==> src/rtl/nibble_serial_addsub.sv <==
// nibble_serial_addsub
//   Nibble-serial add/subtract controller. A wide operand pair is accepted
//   over a valid/ready handshake and fed one nibble per clock, LSB first,
//   through a single time-shared AddSub4Bit slice. The inter-nibble carry
//   is kept in a register. The wide result, the final carry and the signed
//   overflow are returned over a second valid/ready handshake.
//
// Ports
//   clk        : clock, rising edge
//   rst_n      : asynchronous active-low reset
//   in_valid   : operand request
//   in_ready   : high only while idle
//   a, b       : W-bit operands (W = 4*NIBBLES)
//   ci         : carry in (add) / extra borrow (sub)
//   sub        : 1 = a-b-ci, 0 = a+b+ci
//   out_valid  : result valid, held until accepted
//   out_ready  : consumer accept
//   s          : W-bit result, modulo 2^W
//   co         : carry out of bit W-1 (sub: 1 = no borrow)
//   ovf        : two's-complement overflow

// 4-bit add/sub slice. It inverts b and the carry input when sub=1, so a
// raw carry fed back as (cout ^ sub) chains correctly across nibbles.
module AddSub4Bit (
    input  logic [3:0] a,
    input  logic [3:0] b,
    input  logic       cin,
    input  logic       sub,
    output logic [3:0] s,
    output logic       cout
);
    logic [4:0] sum;

    always_comb begin
        sum = {1'b0, a} + {1'b0, b ^ {4{sub}}} + {4'b0000, cin ^ sub};
    end

    assign s    = sum[3:0];
    assign cout = sum[4];
endmodule

module nibble_serial_addsub #(
    parameter int NIBBLES = 4
) (
    input  logic                   clk,
    input  logic                   rst_n,
    input  logic                   in_valid,
    output logic                   in_ready,
    input  logic [4*NIBBLES-1:0]   a,
    input  logic [4*NIBBLES-1:0]   b,
    input  logic                   ci,
    input  logic                   sub,
    output logic                   out_valid,
    input  logic                   out_ready,
    output logic [4*NIBBLES-1:0]   s,
    output logic                   co,
    output logic                   ovf
);
    localparam int W  = 4 * NIBBLES;
    localparam int IW = $clog2(NIBBLES);
    localparam logic [IW-1:0] LAST = IW'(NIBBLES - 1);

    typedef enum logic [1:0] {
        IDLE,
        RUN,
        DONE
    } state_t;

    state_t        state_q, state_d;
    logic [IW-1:0] idx_q, idx_d;
    logic          carry_q, carry_d;
    logic [W-1:0]  a_q, a_d;
    logic [W-1:0]  b_q, b_d;
    logic          ci_q, ci_d;
    logic          sub_q, sub_d;
    logic [W-1:0]  s_q, s_d;
    logic          co_q, co_d;
    logic          ovf_q, ovf_d;

    logic [3:0]    sl_a, sl_b, sl_s;
    logic          sl_cin, sl_co;

    // Slice input selection: nibble idx of the latched operands. The first
    // nibble takes the external carry/borrow; later nibbles take the stored
    // raw carry pre-inverted for sub, since the slice inverts it again.
    always_comb begin
        sl_a   = a_q[{idx_q, 2'b00} +: 4];
        sl_b   = b_q[{idx_q, 2'b00} +: 4];
        sl_cin = (idx_q == '0) ? ci_q : (carry_q ^ sub_q);
    end

    AddSub4Bit u_slice (
        .a    (sl_a),
        .b    (sl_b),
        .cin  (sl_cin),
        .sub  (sub_q),
        .s    (sl_s),
        .cout (sl_co)
    );

    always_ff @(posedge clk or negedge rst_n) begin
        if (!rst_n) begin
            state_q <= IDLE;
            idx_q   <= '0;
            carry_q <= 1'b0;
            a_q     <= '0;
            b_q     <= '0;
            ci_q    <= 1'b0;
            sub_q   <= 1'b0;
            s_q     <= '0;
            co_q    <= 1'b0;
            ovf_q   <= 1'b0;
        end else begin
            state_q <= state_d;
            idx_q   <= idx_d;
            carry_q <= carry_d;
            a_q     <= a_d;
            b_q     <= b_d;
            ci_q    <= ci_d;
            sub_q   <= sub_d;
            s_q     <= s_d;
            co_q    <= co_d;
            ovf_q   <= ovf_d;
        end
    end

    always_comb begin
        state_d = state_q;
        idx_d   = idx_q;
        carry_d = carry_q;
        a_d     = a_q;
        b_d     = b_q;
        ci_d    = ci_q;
        sub_d   = sub_q;
        s_d     = s_q;
        co_d    = co_q;
        ovf_d   = ovf_q;

        unique case (state_q)
            IDLE: begin
                if (in_valid) begin
                    a_d     = a;
                    b_d     = b;
                    ci_d    = ci;
                    sub_d   = sub;
                    idx_d   = '0;
                    carry_d = 1'b0;
                    state_d = RUN;
                end
            end
            RUN: begin
                s_d[{idx_q, 2'b00} +: 4] = sl_s;
                carry_d = sl_co;
                if (idx_q == LAST) begin
                    co_d    = sl_co;
                    // Overflow: operands (b as seen by the adder) agree in
                    // sign but the top nibble's sum sign differs.
                    ovf_d   = (a_q[W-1] == (b_q[W-1] ^ sub_q)) && (sl_s[3] != a_q[W-1]);
                    state_d = DONE;
                end else begin
                    idx_d = idx_q + 1'b1;
                end
            end
            DONE: begin
                if (out_ready) begin
                    state_d = IDLE;
                end
            end
            default: begin
                state_d = IDLE;
            end
        endcase
    end

    assign in_ready  = (state_q == IDLE);
    assign out_valid = (state_q == DONE);
    assign s         = s_q;
    assign co        = co_q;
    assign ovf       = ovf_q;
endmodule

==> config.mk <==
export PLATFORM = ihp-sg13g2
export DESIGN_NAME = nibble_serial_addsub
export DESIGN_NICKNAME = d
export VERILOG_FILES = /design/src/rtl/nibble_serial_addsub.sv
export SDC_FILE = /design/constraint.sdc
export NUM_CORES = 1
export LEC_CHECK = 0
export BUFFER_PORTS_ARGS = -buffer_cell sg13g2_buf_2
export CORE_MARGIN = 30
export CORE_UTILIZATION = 55
export CTS_BUF_LIST = sg13g2_buf_16
export DETAILED_ROUTE_END_ITERATION = 7
export GPL_TIMING_DRIVEN = 0
export PLACE_DENSITY = 0.86
export RECOVER_POWER = 50
export SETUP_SLACK_MARGIN = 0.4
export SYNTH_ARGS = -nofsm -noshare
export SYNTH_HDL_FRONTEND = slang
export SYNTH_SLANG_ARGS = --single-unit
==> constraint.sdc <==
create_clock -name clk -period 1.54 [get_ports clk]
set_input_delay 0.077 -clock clk [delete_from_list [all_inputs] [get_ports clk]]
set_output_delay 0.077 -clock clk [all_outputs]
set_load 0.05 [all_outputs]
==> ihp-sg13g2_excerpts/config.mk <==
# Excerpt of ihp-sg13g2/config.mk
# A value set with ?= is a default, which the design's own settings replace.
export DONT_USE_CELLS += \
sg13g2_lgcp_1 \
sg13g2_sighold \
sg13g2_slgcp_1 \
sg13g2_dfrbp_2
export IO_PLACER_V ?= Metal2
export IO_PLACER_H ?= Metal3
export CORE_MARGIN ?= 17.5
export PLACE_DENSITY ?= 0.65
export MIN_ROUTING_LAYER    ?= Metal2
export MAX_ROUTING_LAYER    ?= Metal5
==> ihp-sg13g2_excerpts/tech.lef <==
# Excerpt of ihp-sg13g2/lef/sg13g2_tech.lef
LAYER Metal1
  TYPE ROUTING ;
  DIRECTION HORIZONTAL ;
  PITCH 0.42 ;
  WIDTH 0.16 ;
END Metal1
LAYER Metal2
  TYPE ROUTING ;
  DIRECTION VERTICAL ;
  PITCH 0.48 ;
  WIDTH 0.20 ;
END Metal2
LAYER Metal3
  TYPE ROUTING ;
  DIRECTION HORIZONTAL ;
  PITCH 0.42 ;
  WIDTH 0.20 ;
END Metal3
LAYER Metal4
  TYPE ROUTING ;
  DIRECTION VERTICAL ;
  PITCH 0.48 ;
  WIDTH 0.20 ;
END Metal4
LAYER Metal5
  TYPE ROUTING ;
  DIRECTION HORIZONTAL ;
  PITCH 0.42 ;
  WIDTH 0.20 ;
END Metal5
# Excerpt of ihp-sg13g2/lef/sg13g2_stdcell.lef
SITE CoreSite
  CLASS CORE ;
  SIZE 0.48 BY 3.78 ;
END CoreSite
==> ihp-sg13g2_excerpts/setRC.tcl <==
# Excerpt of ihp-sg13g2/setRC.tcl
# kohm/um and pF/um, for estimates until the routed wires are extracted.
set_layer_rc -layer Metal2 -resistance 2.53519E-03 -capacitance 1.69121E-04
set_layer_rc -layer Metal3 -resistance 1.54329E-03 -capacitance 1.82832E-04
set_layer_rc -layer Metal4 -resistance 6.31424E-04 -capacitance 1.66454E-04
set_layer_rc -layer Metal5 -resistance 6.84051E-04 -capacitance 8.57431E-05
set_wire_rc -signal -resistance 2.07259E-03 -capacitance 1.73072E-04
set_wire_rc -clock -resistance 2.48603E-03 -capacitance 1.44812E-04
==> ihp-sg13g2_excerpts/cells.lib <==
/* Excerpt of the cell library that the flow read, with its values unchanged. It holds, for a
   selection of cell families, the type with the most total area after synthesis (run 1). Some cells
   of the worst setup path after layout (run 1) are included. Some of that path's arcs have their
   delay table, with only the index points near the path's slews and loads. Where several tables fit
   an arc's edges, the slowest sets its delay; tables that set no delay on this path are left out.
   Everything else is left out. */
/* ihp-sg13g2/lib/sg13g2_stdcell_typ_1p20V_25C.lib */
library (sg13g2_stdcell_typ_1p20V_25C) {
  delay_model : table_lookup;
  capacitive_load_unit (1,pf);
  leakage_power_unit : "1pW";
  time_unit : "1ns";
  voltage_unit : "1V";
  input_threshold_pct_fall : 50;
  input_threshold_pct_rise : 50;
  nom_temperature : 25;
  nom_voltage : 1.2;
  output_threshold_pct_fall : 50;
  output_threshold_pct_rise : 50;
  slew_lower_threshold_pct_fall : 20;
  slew_lower_threshold_pct_rise : 20;
  slew_upper_threshold_pct_fall : 80;
  slew_upper_threshold_pct_rise : 80;
  operating_conditions (sg13g2_stdcell_typ_1p20V_25C) {
    process : 1;
    temperature : 25;
    voltage : 1.2;
  }
  lu_table_template (TIMING_DELAY_7x7ds1) {
    variable_1 : input_net_transition;
    variable_2 : total_output_net_capacitance;
  }
  cell (sg13g2_a21oi_2) {
    area : 14.5152;
    pin (Y) {
      direction : "output";
      function : "!((A1*A2)+B1)";
      max_capacitance : 0.6;
      timing () {
        related_pin : "A1";
        timing_sense : negative_unate;
        timing_type : combinational;
        cell_fall (TIMING_DELAY_7x7ds1) {
          index_1 ("0.0966, 0.174");
          index_2 ("0.001, 0.0468");
          values ( \
            "0.0637239, 0.17566", \
            "0.0806653, 0.212489" \
          );
        }
      }
    }
    pin (A1) {
      direction : "input";
      capacitance : 0.00581304;
      rise_capacitance : 0.00575811;
      fall_capacitance : 0.00586796;
    }
    pin (A2) {
      direction : "input";
      capacitance : 0.00608028;
      rise_capacitance : 0.00617136;
      fall_capacitance : 0.0059892;
    }
    pin (B1) {
      direction : "input";
      capacitance : 0.00564011;
      rise_capacitance : 0.00578165;
      fall_capacitance : 0.00549856;
    }
  }
  cell (sg13g2_a22oi_1) {
    area : 10.8486;
    pin (Y) {
      direction : "output";
      function : "!((A1*A2)+(B1*B2))";
      max_capacitance : 0.3;
      timing () {
        related_pin : "A1";
        timing_sense : negative_unate;
        timing_type : combinational;
        when : "(A2 * B1)";
        cell_rise (TIMING_DELAY_7x7ds1) {
          index_1 ("0.0186, 0.0966");
          index_2 ("0.001, 0.0234");
          values ( \
            "0.0540753, 0.18555", \
            "0.082028, 0.218856" \
          );
        }
      }
    }
    pin (A1) {
      direction : "input";
      capacitance : 0.00310361;
      rise_capacitance : 0.00308057;
      fall_capacitance : 0.00312665;
    }
    pin (A2) {
      direction : "input";
      capacitance : 0.00309569;
      rise_capacitance : 0.00314706;
      fall_capacitance : 0.00304433;
    }
    pin (B1) {
      direction : "input";
      capacitance : 0.00303787;
      rise_capacitance : 0.00317505;
      fall_capacitance : 0.0029007;
    }
    pin (B2) {
      direction : "input";
      capacitance : 0.00301539;
      rise_capacitance : 0.00307879;
      fall_capacitance : 0.002952;
    }
  }
  cell (sg13g2_buf_16) {
    area : 45.36;
    pin (X) {
      direction : "output";
      function : "A";
      max_capacitance : 4.8;
      timing () {
        related_pin : "A";
        timing_sense : positive_unate;
        timing_type : combinational;
        cell_fall (TIMING_DELAY_7x7ds1) {
          index_1 ("0.0186, 0.0966");
          index_2 ("0.001, 0.3744");
          values ( \
            "0.0631229, 0.12956", \
            "0.100157, 0.167888" \
          );
        }
      }
    }
    pin (A) {
      direction : "input";
      capacitance : 0.0170499;
      rise_capacitance : 0.0173358;
      fall_capacitance : 0.016764;
    }
  }
  cell (sg13g2_dfrbpq_1) {
    area : 48.9888;
    cell_leakage_power : 510.516;
    pin (Q) {
      direction : "output";
      function : "IQ";
      max_capacitance : 0.3;
    }
    pin (CLK) {
      direction : "input";
      capacitance : 0.00276968;
      rise_capacitance : 0.00296935;
      fall_capacitance : 0.00253673;
    }
    pin (D) {
      direction : "input";
      capacitance : 0.00141962;
      rise_capacitance : 0.00140953;
      fall_capacitance : 0.00142972;
    }
    pin (RESET_B) {
      direction : "input";
      capacitance : 0.00508666;
      rise_capacitance : 0.00509659;
      fall_capacitance : 0.00507838;
    }
    ff (IQ,IQN) {
      clear : "RESET_B'";
      clocked_on : "CLK";
      next_state : "D";
    }
  }
  cell (sg13g2_dfrbpq_2) {
    area : 50.8032;
    pin (Q) {
      direction : "output";
      function : "IQ";
      max_capacitance : 0.6;
      timing () {
        related_pin : "CLK";
        timing_sense : non_unate;
        timing_type : rising_edge;
        cell_fall (TIMING_DELAY_7x7ds1) {
          index_1 ("0.0186, 0.0966, 0.174");
          index_2 ("0.001, 0.0468, 0.078");
          values ( \
            "0.166796, 0.229169, 0.264228", \
            "0.204373, 0.266674, 0.301771", \
            "0.229688, 0.291984, 0.327085" \
          );
        }
      }
    }
    pin (CLK) {
      direction : "input";
      capacitance : 0.00277906;
      rise_capacitance : 0.00297907;
      fall_capacitance : 0.00254571;
    }
    pin (D) {
      direction : "input";
      capacitance : 0.00142328;
      rise_capacitance : 0.00141333;
      fall_capacitance : 0.00143324;
    }
    pin (RESET_B) {
      direction : "input";
      capacitance : 0.00513072;
      rise_capacitance : 0.00514108;
      fall_capacitance : 0.00512209;
    }
    ff (IQ,IQN) {
      clear : "RESET_B'";
      clocked_on : "CLK";
      next_state : "D";
    }
  }
  cell (sg13g2_mux2_1) {
    area : 18.144;
    cell_leakage_power : 246.339;
    pin (X) {
      direction : "output";
      function : "(!S*A0)+(S*A1)";
      max_capacitance : 0.3;
    }
    pin (A0) {
      direction : "input";
      capacitance : 0.00278055;
      rise_capacitance : 0.00282301;
      fall_capacitance : 0.00273808;
    }
    pin (A1) {
      direction : "input";
      capacitance : 0.00288461;
      rise_capacitance : 0.0029269;
      fall_capacitance : 0.00284232;
    }
    pin (S) {
      direction : "input";
      capacitance : 0.00505031;
      rise_capacitance : 0.00509659;
      fall_capacitance : 0.00500403;
    }
  }
  cell (sg13g2_mux4_1) {
    area : 38.1024;
    pin (X) {
      direction : "output";
      function : "(A0*(!S0*!S1))+(A1*(S0*!S1))+(A2*(!S0*S1))+(A3*(S0*S1))";
      max_capacitance : 0.3;
      timing () {
        related_pin : "S0";
        timing_sense : negative_unate;
        timing_type : combinational;
        when : "(A2 * !A3 * S1)";
        cell_rise (TIMING_DELAY_7x7ds1) {
          index_1 ("0.0186, 0.0966, 0.174");
          index_2 ("0.0234, 0.039, 0.0648");
          values ( \
            "0.256402, 0.301511, 0.373926", \
            "0.294029, 0.338883, 0.411314", \
            "0.318773, 0.363891, 0.436381" \
          );
        }
      }
    }
    pin (A0) {
      direction : "input";
      capacitance : 0.0027824;
      rise_capacitance : 0.00282588;
      fall_capacitance : 0.00273892;
    }
    pin (A1) {
      direction : "input";
      capacitance : 0.00275974;
      rise_capacitance : 0.00280055;
      fall_capacitance : 0.00271894;
    }
    pin (A2) {
      direction : "input";
      capacitance : 0.00278105;
      rise_capacitance : 0.0028228;
      fall_capacitance : 0.0027393;
    }
    pin (A3) {
      direction : "input";
      capacitance : 0.00284281;
      rise_capacitance : 0.00288339;
      fall_capacitance : 0.00280222;
    }
    pin (S0) {
      direction : "input";
      capacitance : 0.00824878;
      rise_capacitance : 0.00983066;
      fall_capacitance : 0.0066669;
    }
    pin (S1) {
      direction : "input";
      capacitance : 0.00501805;
      rise_capacitance : 0.0050733;
      fall_capacitance : 0.0049628;
    }
  }
  cell (sg13g2_nor2b_2) {
    area : 12.7008;
    pin (Y) {
      direction : "output";
      function : "!(A+!B_N)";
      max_capacitance : 0.6;
      timing () {
        related_pin : "B_N";
        timing_sense : positive_unate;
        timing_type : combinational;
        cell_rise (TIMING_DELAY_7x7ds1) {
          index_1 ("0.0186, 0.0966, 0.174");
          index_2 ("0.001, 0.0468");
          values ( \
            "0.0785573, 0.213982", \
            "0.116584, 0.252127", \
            "0.14183, 0.278166" \
          );
        }
      }
    }
    pin (A) {
      direction : "input";
      capacitance : 0.00567165;
      rise_capacitance : 0.00582798;
      fall_capacitance : 0.00551533;
    }
    pin (B_N) {
      direction : "input";
      capacitance : 0.00268047;
      rise_capacitance : 0.00272502;
      fall_capacitance : 0.00263592;
    }
  }
  cell (sg13g2_xnor2_1) {
    area : 14.5152;
    cell_leakage_power : 194.767;
    pin (Y) {
      direction : "output";
      function : "!(A^B)";
      max_capacitance : 0.3;
      timing () {
        related_pin : "B";
        timing_sense : positive_unate;
        timing_type : combinational;
        when : "A";
        cell_fall (TIMING_DELAY_7x7ds1) {
          index_1 ("0.0186, 0.0966");
          index_2 ("0.001, 0.0234");
          values ( \
            "0.0719399, 0.16319", \
            "0.103958, 0.197621" \
          );
        }
      }
    }
    pin (A) {
      direction : "input";
      capacitance : 0.00562179;
      rise_capacitance : 0.00565498;
      fall_capacitance : 0.0055886;
    }
    pin (B) {
      direction : "input";
      capacitance : 0.00508831;
      rise_capacitance : 0.00510961;
      fall_capacitance : 0.00506701;
    }
  }
}
Cells and area after synthesis (run 1), for the excerpt's cell types
Instances and area: dfrbpq_1 (count 57, area of all instances 2792.4 um^2); mux2_1 (count 52, area of all instances 943.5 um^2); mux4_1 (count 8, area of all instances 304.8 um^2); xnor2_1 (count 9, area of all instances 130.6 um^2); buf_16 (count 1, area of all instances 45.4 um^2); a21oi_2 (count 1, area of all instances 14.5 um^2); nor2b_2 (count 1, area of all instances 12.7 um^2); a22oi_1 (count 1, area of all instances 10.8 um^2); types not in the excerpt (21) (count 72, area of all instances 658.6 um^2); total (count 202, area of all instances 4913.4 um^2).

Slew, load and delay along the final worst setup path (run 1)
Extracted parasitics: loads include the wires, and delays are computed at the effective capacitance, not at the whole load.

Path type: register to register. Launch clock arrival: 0.2050 ns.

Arcs: dfrbpq_2 (arc CLK -> Q, edges rise -> fall, wire delay to the input 0.0000 ns, slew at the input 0.0223 ns, fanout 1, load 0.0186 pF, arc delay 0.1924 ns, output arrival 0.3974 ns); buf_16 (arc A -> X, edges fall -> fall, wire delay to the input 0.0002 ns, slew at the input 0.0412 ns, fanout 6, load 0.0553 pF, arc delay 0.0835 ns, output arrival 0.4811 ns); mux4_1 (arc S0 -> X, edges fall -> rise, wire delay to the input 0.0001 ns, slew at the input 0.0264 ns, fanout 6, load 0.0251 pF, arc delay 0.2648 ns, output arrival 0.7460 ns); nor2b_2 (arc B_N -> Y, edges rise -> rise, wire delay to the input 0.0004 ns, slew at the input 0.1164 ns, fanout 3, load 0.0119 pF, arc delay 0.1554 ns, output arrival 0.9019 ns); a21oi_1 (arc A2 -> Y, edges rise -> fall, wire delay to the input 0.0001 ns, slew at the input 0.0781 ns, fanout 1, load 0.0038 pF, arc delay 0.0781 ns, output arrival 0.9801 ns); a22oi_1 (arc A1 -> Y, edges fall -> rise, wire delay to the input 0.0000 ns, slew at the input 0.0577 ns, fanout 2, load 0.0134 pF, arc delay 0.1422 ns, output arrival 1.1223 ns); a21oi_2 (arc A1 -> Y, edges rise -> fall, wire delay to the input 0.0002 ns, slew at the input 0.1466 ns, fanout 3, load 0.0212 pF, arc delay 0.1294 ns, output arrival 1.2519 ns); xnor2_1 (arc B -> Y, edges fall -> fall, wire delay to the input 0.0006 ns, slew at the input 0.0957 ns, fanout 1, load 0.0031 pF, arc delay 0.1123 ns, output arrival 1.3649 ns); buf_2 (arc A -> X, edges fall -> fall, wire delay to the input 0.0000 ns, slew at the input 0.0478 ns, fanout 4, load 0.0200 pF, arc delay 0.1002 ns, output arrival 1.4650 ns); mux2_1 (arc A1 -> X, edges fall -> fall, wire delay to the input 0.0004 ns, slew at the input 0.0430 ns, fanout 1, load 0.0056 pF, arc delay 0.1222 ns, output arrival 1.5876 ns).

Arrival time: 1.5877 ns. Data required time: 1.6285 ns. Setup slack: 0.0408 ns.

==> flow_summary.yaml, run 1 <==
outcome:
  run_status: "complete, but fails checks"
  violations: "max-fanout violations"
clock_network:
  clk_pin_slew_ps: 20
  ctsHtreeMaxLevel: 4
  cts_tree: "done"
  cts_max_path_buffers: 2
  numCtsBuffers: 17
  clock-sinks: 57
  cts-root-buf: "buf_16"
  clk_latency_ps: 210
floorplanning:
  die_w_um: 154.5
  core_um2: 8535
  num_tap_cells: 0
  start_util_pct: 57.57
  ios: 58
  die-area_um2: 23870
  rows: 24
  chipHeight_um: 154.5
worst_setup_path:
  cp-start-kind: "register"
  critPathMaxStageDelay_ps: 260
  critPathMaxFanout: 6
  cp-startpoint: "idx_q[0]"
  end_kind: "register"
  critical_path_required_ps: 1630
  path_cells: "buf_16 > mux4_1 > nor2b_2 > a21oi_1 > a22oi_1 > a21oi_2 > xnor2_1 > buf_2 > mux2_1"
  cp_slowest_cell: "mux4_1"
  path_class: "reg2reg"
  crit_arrival_ps: 1590
  r2r-start: "idx_q[0]"
worst_hold_path:
  hp-start: "b[15]"
  hp-class: "in2reg"
layout:
  multi_input_area_um2: 1999
  fill_cells: 323
  regArea_um2: 2794
  layout_common_cells: "dfrbpq_1 (56), mux2_1 (51), buf_2 (49), buf_1 (46), buf_16 (18)"
  final_common_cell: "dfrbpq_1"
  antenna_cells: 0
  stdcell_count: 317
  drive_gt1_share_pct: 25.55
  synthToLayoutAreaGrowth_pct: 33.49
  fin_nets: 350
routing:
  drt_iter0_drc: 95
  wl_per_cell_um: 30.51
  via_per_inst: 5.962
  routed_wl_um: 9672
  postRouteAntennaNets: 0
  drc: 0
  vias: 1890
  drt_first_pass_iters: 4
logic_synthesis:
  yosysUniqueCellTypes: 29
  syn-cell-area_um2: 4913
  synth_nets: 240
  syn_avg_cell_area_um2: 24.32
  yosysSeqAreaShare_pct: 56.83
  ys_seq_elements: 57
  synthFlopType: "dfrbpq_1"
  synthCells: 202
  yosys_warnings: 1
placed_design:
  port_buffers: 57
  place_inst: 274
  gp_congestion: 0.5285
  dp_hpwl_um: 7261
timing:
  slew_headroom_pct: 90.13
  fin_crit_ps: 1499
  tightest_slew_ps: 247.5
  setup_viol: 0
  post-route-period-util_pct: 97.35
  rsz0062_at_grt: "true"
  fin_tns_setup_ps: 0
  finClkSkew_ps: 4.193
  report.final.slew_viol_count: 0
  fanout_violations: 1
  finalHoldViolations: 0
  fmax_mhz: 667.0
grt:
  grt_busiest_layer: "Metal2"
  grtUsagemetal4_pct: 0
  track_usage_pct: 5.606
  gr-total-overflow: 0
  grt_antenna_before_repair: 0
  grt_max_degree: 17
  metal2_usage_pct: 12.92
  metal3_usage_pct: 9.821
  grt_pass1_wl_um: 14260
  grt_pass1_vias: 2053
flow_run:
  maxCapViolations: 0
==> worst paths after layout <==
| check | depth (start not counted) | slack, ps | to |
|---|---|---|---|
| max in group asynchronous | 4 | 720 | b_q[13] |
| max | 9 | 40 | s[3] |
| max reg2reg | 9 | 40 | s[3] |
| min reg2reg | 1 | 310 | s[10] |
| min | 2 | 60 | b_q[15] |
| min in group asynchronous | 2 | 240 | a_q[7] |
==> routing by layer <==
| metal | routed length (um) | share of wire, % | vias up |
|---|---|---|---|
| Metal4 | 208 | 2.2 | 0 |
| Metal3 | 4610 | 48 | 34 |
| Metal1 | - | - | 1012 |
| Metal2 | 4853 | 50 | 844 |
| Metal5 | 0 | 0 | - |
==> state kept, by name (all words and copies together) (netlist names) <==
register	count
ovf	1
a_q	16
b_q	16
carry_q	1
co	1
s	16
ci_q	1
sub_q	1
idx_q	2
state_q	2
==> stage by stage <==
| step | utilization (%) | hold WS [ps] | area [um2] | worst slack [ps] |
|---|---|---|---|---|
| finish | 76.85 | 58.62 | 6559 | 40.84 |
| global route | 76.85 | 43.92 | 6559 | -4.466 |
| CTS | 76.30 | 44.89 | 6512 | 58.23 |
| detailed placement | 64.99 | 269.9 | 5547 | -146.8 |
| global placement | 63.71 | 269.3 | 5438 | 38.99 |
| floorplan | - | 174.0 | 4921 | 196.0 |
==> Yosys cell counts (3+ instances only) <==
cell	count	share of area [%]
inv_1	5	0.55
mux4_1	8	6.2
nor2_1	5	0.74
nand3b_1	3	0.78
dfrbpq_1	57	57
and2_1	3	0.55
xnor2_1	9	2.7
a21oi_1	6	1.1
nand2_1	9	1.3
o21ai_1	8	1.5
mux2_1	52	19
buf_1	8	1.2
nand3_1	3	0.55
xor2_1	3	0.89
==> repair_timing <==
action,4_1_cts,5_1_grt
endpoints found under the setup margin,43,36
hold buffers,0,0
resized for setup,14,11
setup buffers,14,5
pin swaps,7,7
cloned,0,0
==> layout make-up <==
type	count	share of cell area, %
Inverter	5	0.4149
Clock buffer	17	11.76
Sequential cell	57	42.60
Timing Repair Buffer	91	11.87
Multi-Input combinational cell	129	30.48
Buffer	11	2.296
Clock inverter	7	0.5809
==> kinds of logic (layout without fill, tap and decap cells) <==
family	count (synthesis)	count (layout)	share of synthesized area, %
simple gates	39	39	7.570
compound gates	18	18	3.618
buf+inv	16	131	3.028
mux	60	60	25.41
flops	57	57	56.83
xor+xnor	12	12	3.545
==> critical path, delay by kind of cell, from the launching register on <==
| kind | cells | cell delay, ps |
|---|---|---|
| XOR/XNOR | 1 | 110 |
| AO/OA/AOI/OAI | 3 | 350 |
| flip-flops | 1 | 190 |
| AND/OR/NAND/NOR | 1 | 160 |
| buffers and inverters | 2 | 180 |
| multiplexers | 2 | 380 |
Power of run 1 is left out: the tool's default activity adds up to more than one toggle a clock period on the data nets, which glitch-free logic cannot reach.
==> inputs of run 2 (changes only) <==
--- a/config.mk
+++ b/config.mk
@@ -6,6 +6,7 @@
 export NUM_CORES = 1
 export LEC_CHECK = 0
 export BUFFER_PORTS_ARGS = -buffer_cell sg13g2_buf_2
+export CORE_ASPECT_RATIO = 1.2
 export CORE_MARGIN = 30
 export CORE_UTILIZATION = 55
 export CTS_BUF_LIST = sg13g2_buf_16
==> run 2 against run 1 <==
Against the previous run:
- core utilization shrank 1.9 points
- clock skew grew 6.4 ps
- non-clock buffer count fell by 2
- hold slack worse by 6.5 ps
- the flow finishes with violations (max-fanout violations, negative setup slack)
- design area grew 0.19%
- critical path type unchanged
- die area increased by 0.20%
==> flow_summary.yaml, run 2 (synthesis gave the netlist of run 1 again) <==
grt:
  gr-total-overflow: 0
  track_usage_pct: 5.938
  grt_pass1_wl_um: 15060
  grt_max_degree: 17
  grt_pass1_vias: 2127
  grt_antenna_before_repair: 0
routing:
  routed_wl_um: 10480
  drc: 0
  wl_per_cell_um: 32.44
  drt_iter0_drc: 157
  via_per_inst: 6.146
  postRouteAntennaNets: 0
  drt_first_pass_iters: 4
  vias: 1985
worst_setup_path:
  path_class: "reg2reg"
  crit_arrival_ps: 1660
  r2r-start: "idx_q[0]"
  path_common_cell: "buf_1"
  cp-start-kind: "register"
  cp-startpoint: "idx_q[0]"
  critPathMaxFanout: 6
  path_cells: "buf_16 > mux4_1 > buf_1 > nor2b_2 > a21oi_1 > a22oi_1 > buf_1 > a21oi_2 > xnor2_1 > mux2_1"
  critPathMaxStageDelay_ps: 280
  path_delay_family: "multiplexers"
  path_buf_inv: 3
  end_kind: "register"
  cp_slowest_cell: "mux4_1"
  critical_path_required_ps: 1630
timing:
  worst_slack_ps: -32.92
  report.final.slew_viol_count: 0
  slew_headroom_pct: 83.83
  tightest_slew_ps: 405.5
  fmax_mhz: 635.8
  rsz0062_at_grt: "true"
  post-route-period-util_pct: 102.1
  finClkSkew_ps: 10.56
  fin_crit_ps: 1573
  setup_viol: 7
  fin_tns_setup_ps: -75.07
  fanout_violations: 1
  finalHoldViolations: 0
layout:
  fill_cells: 350
  final_util_pct: 74.94
  drive_gt1_share_pct: 26.01
  final_common_cell: "dfrbpq_1"
  layout_common_cells: "dfrbpq_1 (55), buf_2 (52), mux2_1 (51), buf_1 (43), inv_1 (20)"
  synthToLayoutAreaGrowth_pct: 33.75
  stdcell_count: 323
  antenna_cells: 0
  fin_nets: 348
outcome:
  run_status: "complete, but fails checks"
  violations: "max-fanout violations, negative setup slack"
floorplanning:
  ios: 58
  core_um2: 8769
  chipHeight_um: 163.5
  die_w_um: 146.3
  start_util_pct: 56.03
  rows: 27
  num_tap_cells: 0
  die-area_um2: 23920
placed_design:
  dp_hpwl_um: 7670
  place_inst: 274
  gp_congestion: 0.5187
  port_buffers: 57
  place_ws_ps: -188.1
clock_network:
  postCtsHoldBufs: 0
  cts-root-buf: "buf_16"
  clock-sinks: 57
  clk_pin_slew_ps: 20
  numCtsBuffers: 17
  ctsHtreeMaxLevel: 4
  cts_max_path_buffers: 2
  clk_latency_ps: 210
  cts_tree: "done"
worst_hold_path:
  hp-class: "in2reg"
  hp-start: "b[6]"
flow_run:
  maxCapViolations: 0
==> run 2: final cells by class <==
| cell class | instances | area [um2] | area share, % |
|---|---|---|---|
| Sequential cell | 57 | 2796 | 42.55 |
| Clock inverter | 15 | 81.65 | 1.242 |
| Timing Repair Buffer | 89 | 765.7 | 11.65 |
| Buffer | 11 | 130.6 | 1.988 |
| Multi-Input combinational cell | 129 | 1999 | 30.43 |
| Clock buffer | 17 | 771.1 | 11.73 |
| Inverter | 5 | 27.22 | 0.4141 |
==> run 2: final timing paths <==
kind | to | slack, ps | cells past startpoint
max | s[10] | -30 | 10
min | b_q[6] | 50 | 2
max reg2reg | s[10] | -30 | 10
min reg2reg | s[12] | 310 | 1
max in group asynchronous | b_q[0] | 820 | 4
min in group asynchronous | state_q[1] | 340 | 3
==> run 2: stage by stage <==
stage / hold slack, ps / area, um2
after floorplan: 174.0 / 4921
after global placement: 267.4 / 5438
after detailed placement: 269.3 / 5547
after CTS: 35.13 / 6528
after global routing: 22.08 / 6572
final: 52.15 / 6572
==> run 2: metal layers <==
layer   track usage, %  routed length, um
Metal4          0.1532                431
Metal3           9.199               4405
Metal2           15.15               5640
Metal5               0                  0
==> run 2: timing repair <==
action / 4_1_cts / 5_1_grt
resized for setup: 14 / 10
pin swaps: 7 / 4
setup buffers: 11 / 6
endpoints found under the setup margin: 43 / 31
Power of run 2 is left out for the same reason.
==> inputs of run 3 (changes only) <==
--- a/config.mk
+++ b/config.mk
@@ -6,13 +6,15 @@
 export NUM_CORES = 1
 export LEC_CHECK = 0
 export BUFFER_PORTS_ARGS = -buffer_cell sg13g2_buf_2
+export CELL_PAD_IN_SITES_DETAIL_PLACEMENT = 1
+export CELL_PAD_IN_SITES_GLOBAL_PLACEMENT = 2
 export CORE_ASPECT_RATIO = 1.2
 export CORE_MARGIN = 30
-export CORE_UTILIZATION = 55
+export CORE_UTILIZATION = 40
 export CTS_BUF_LIST = sg13g2_buf_16
 export DETAILED_ROUTE_END_ITERATION = 7
 export GPL_TIMING_DRIVEN = 0
-export PLACE_DENSITY = 0.86
+export PLACE_DENSITY = 0.87
 export RECOVER_POWER = 50
 export SETUP_SLACK_MARGIN = 0.4
 export SYNTH_ARGS = -nofsm -noshare
==> constraint.sdc (replaced) <==
create_clock -name clk -period 1.54 [get_ports clk]
set_input_delay 0.154 -clock clk [delete_from_list [all_inputs] [get_ports clk]]
set_output_delay 0.154 -clock clk [all_outputs]
set_load 0.05 [all_outputs]
==> run 3 against run 2 <==
Against the previous run:
- the flow finishes with violations (max-fanout violations)
- cell count down 1.2%
- die area up 22%
- sequential share of layout area down 0.25 points
- first-iteration DRC count down 49%
- non-clock buffer count down 4
- flip-flop and latch count unchanged
- clock skew down 5.4 ps
- register-to-register slack better by 80 ps
- worst setup slack better by 83 ps
- routed wire length up 0.64%
- critical path type unchanged
- critical endpoint is now ovf
- highest routed layer is now Metal5
==> flow_summary.yaml, run 3 (synthesis gave the netlist of run 1 again) <==
routing:
  wl_per_cell_um: 33.05
  drc: 0
  metal2_length_um: 6026
  drt_first_pass_iters: 4
  vias: 1860
  wl_metal3_um: 4459
  drt_iter0_drc: 80
  routed_wl_um: 10540
  wl_metal4_um: 52
  via_per_inst: 5.831
  postRouteAntennaNets: 0
floorplanning:
  die_w_um: 161.2
  core_um2: 12190
  die-area_um2: 29240
  rows: 32
  num_tap_cells: 0
  ios: 58
  start_util_pct: 40.30
  chipHeight_um: 181.4
grt:
  gr-total-overflow: 0
  grt_pass1_vias: 2082
  grt_pass1_wl_um: 15830
  grt_antenna_before_repair: 0
  track_usage_pct: 5.180
  grt_max_degree: 17
placed_design:
  gp_congestion: 0.5293
  place_ws_ps: -230.2
  dp_hpwl_um: 7981
  port_buffers: 57
layout:
  regArea_um2: 2796
  antenna_cells: 0
  synthToLayoutAreaGrowth_pct: 34.53
  fin_nets: 344
  layout_common_cells: "dfrbpq_1 (55), mux2_1 (51), buf_2 (50), buf_1 (37), inv_1 (20)"
  multi_input_area_um2: 1992
  final_common_cell: "dfrbpq_1"
  drive_gt1_share_pct: 26.65
  fill_cells: 739
timing:
  fin_tns_setup_ps: 0
  finClkSkew_ps: 5.188
  finalHoldViolations: 0
  rsz0062_at_grt: "true"
  report.final.slew_viol_count: 0
  tightest_slew_ps: 412.6
  worst_slack_ps: 50.25
  fin_crit_ps: 1490
  fanout_violations: 1
  post-route-period-util_pct: 96.74
  setup_viol: 0
  slew_headroom_pct: 83.55
  fmax_mhz: 671.3
clock_network:
  numCtsBuffers: 17
  postCtsHoldBufs: 0
  clock-sinks: 57
  clk_latency_ps: 210
  clk_pin_slew_ps: 20
  cts-root-buf: "buf_16"
  ctsHtreeMaxLevel: 4
  cts_max_path_buffers: 2
  cts_tree: "done"
outcome:
  run_status: "complete, but fails checks"
  violations: "max-fanout violations"
worst_setup_path:
  path_class: "reg2reg"
  crit_arrival_ps: 1580
  critPathMaxFanout: 6
  end_kind: "register"
  cp-start-kind: "register"
  critical_path_required_ps: 1630
flow_run:
  maxCapViolations: 0
worst_hold_path:
  hp-class: "in2reg"
-- run 3: cell count changes in the layout (fill, tap and decap cells not counted), sizes merged --
cell	delta
buf	-4
-- run 3: repair_timing --
action                     4_1_cts  5_1_grt
setup endpoints to repair       43       43
pin swaps                        6        8
hold endpoints to repair         0        0
cloned                           0        0
gates resized for setup         17        6
setup buffers                    9        4
-- run 3: worst max-delay path, stage by stage (launching register included) --
cell and delay (ps):
dfrbpq_2 190, buf_16 90, mux4_1 260, nor2b_2 170
a21oi_2 70, a22oi_1 150, a21oi_2 110, buf_2 100
or4_1 180, nand3_1 40
-- run 3: layout make-up --
type                       count  area share (%)
sequential                    57           42.30
clock buffer                  17           11.67
clock inverter                15           1.235
timing repair buffer          85           12.00
buffer                        11           2.251
inverter                       5          0.4117
multi-input combinational    129           30.14
-- run 3: path summary, 6_finish.rpt --
kind	to	start	cells after the start	slack, ps
worst max-delay path	ovf	idx_q[0]	9	50
worst min-delay path	b_q[7]	b[7]	2	130
worst max register to register	ovf	idx_q[0]	9	50
worst min register to register	s[0]	s[0]	1	310
max in group asynchronous	b_q[6]	rst_n	4	640
min in group asynchronous	s[9]	rst_n	2	350
-- run 3: through the flow --
stage	util, %	cells	area [um2]	hold WS (ps)
floorplan	-	202	4921	251.0
global placement	44.60	259	5438	301.6
detailed placement	45.49	274	5547	305.1
CTS	53.76	315	6555	113.1
global route	54.21	319	6610	113.6
finish	54.21	319	6610	133.1
-- run 3: layer usage --
layer	global-route usage (%)	up-vias	share of wire, %
Metal2	13.29	831	57
Metal5	0	-	0.066
Metal4	0	2	0.49
Metal1	-	1006	-
Metal3	8.006	21	42
Power of run 3 is left out for the same reason.
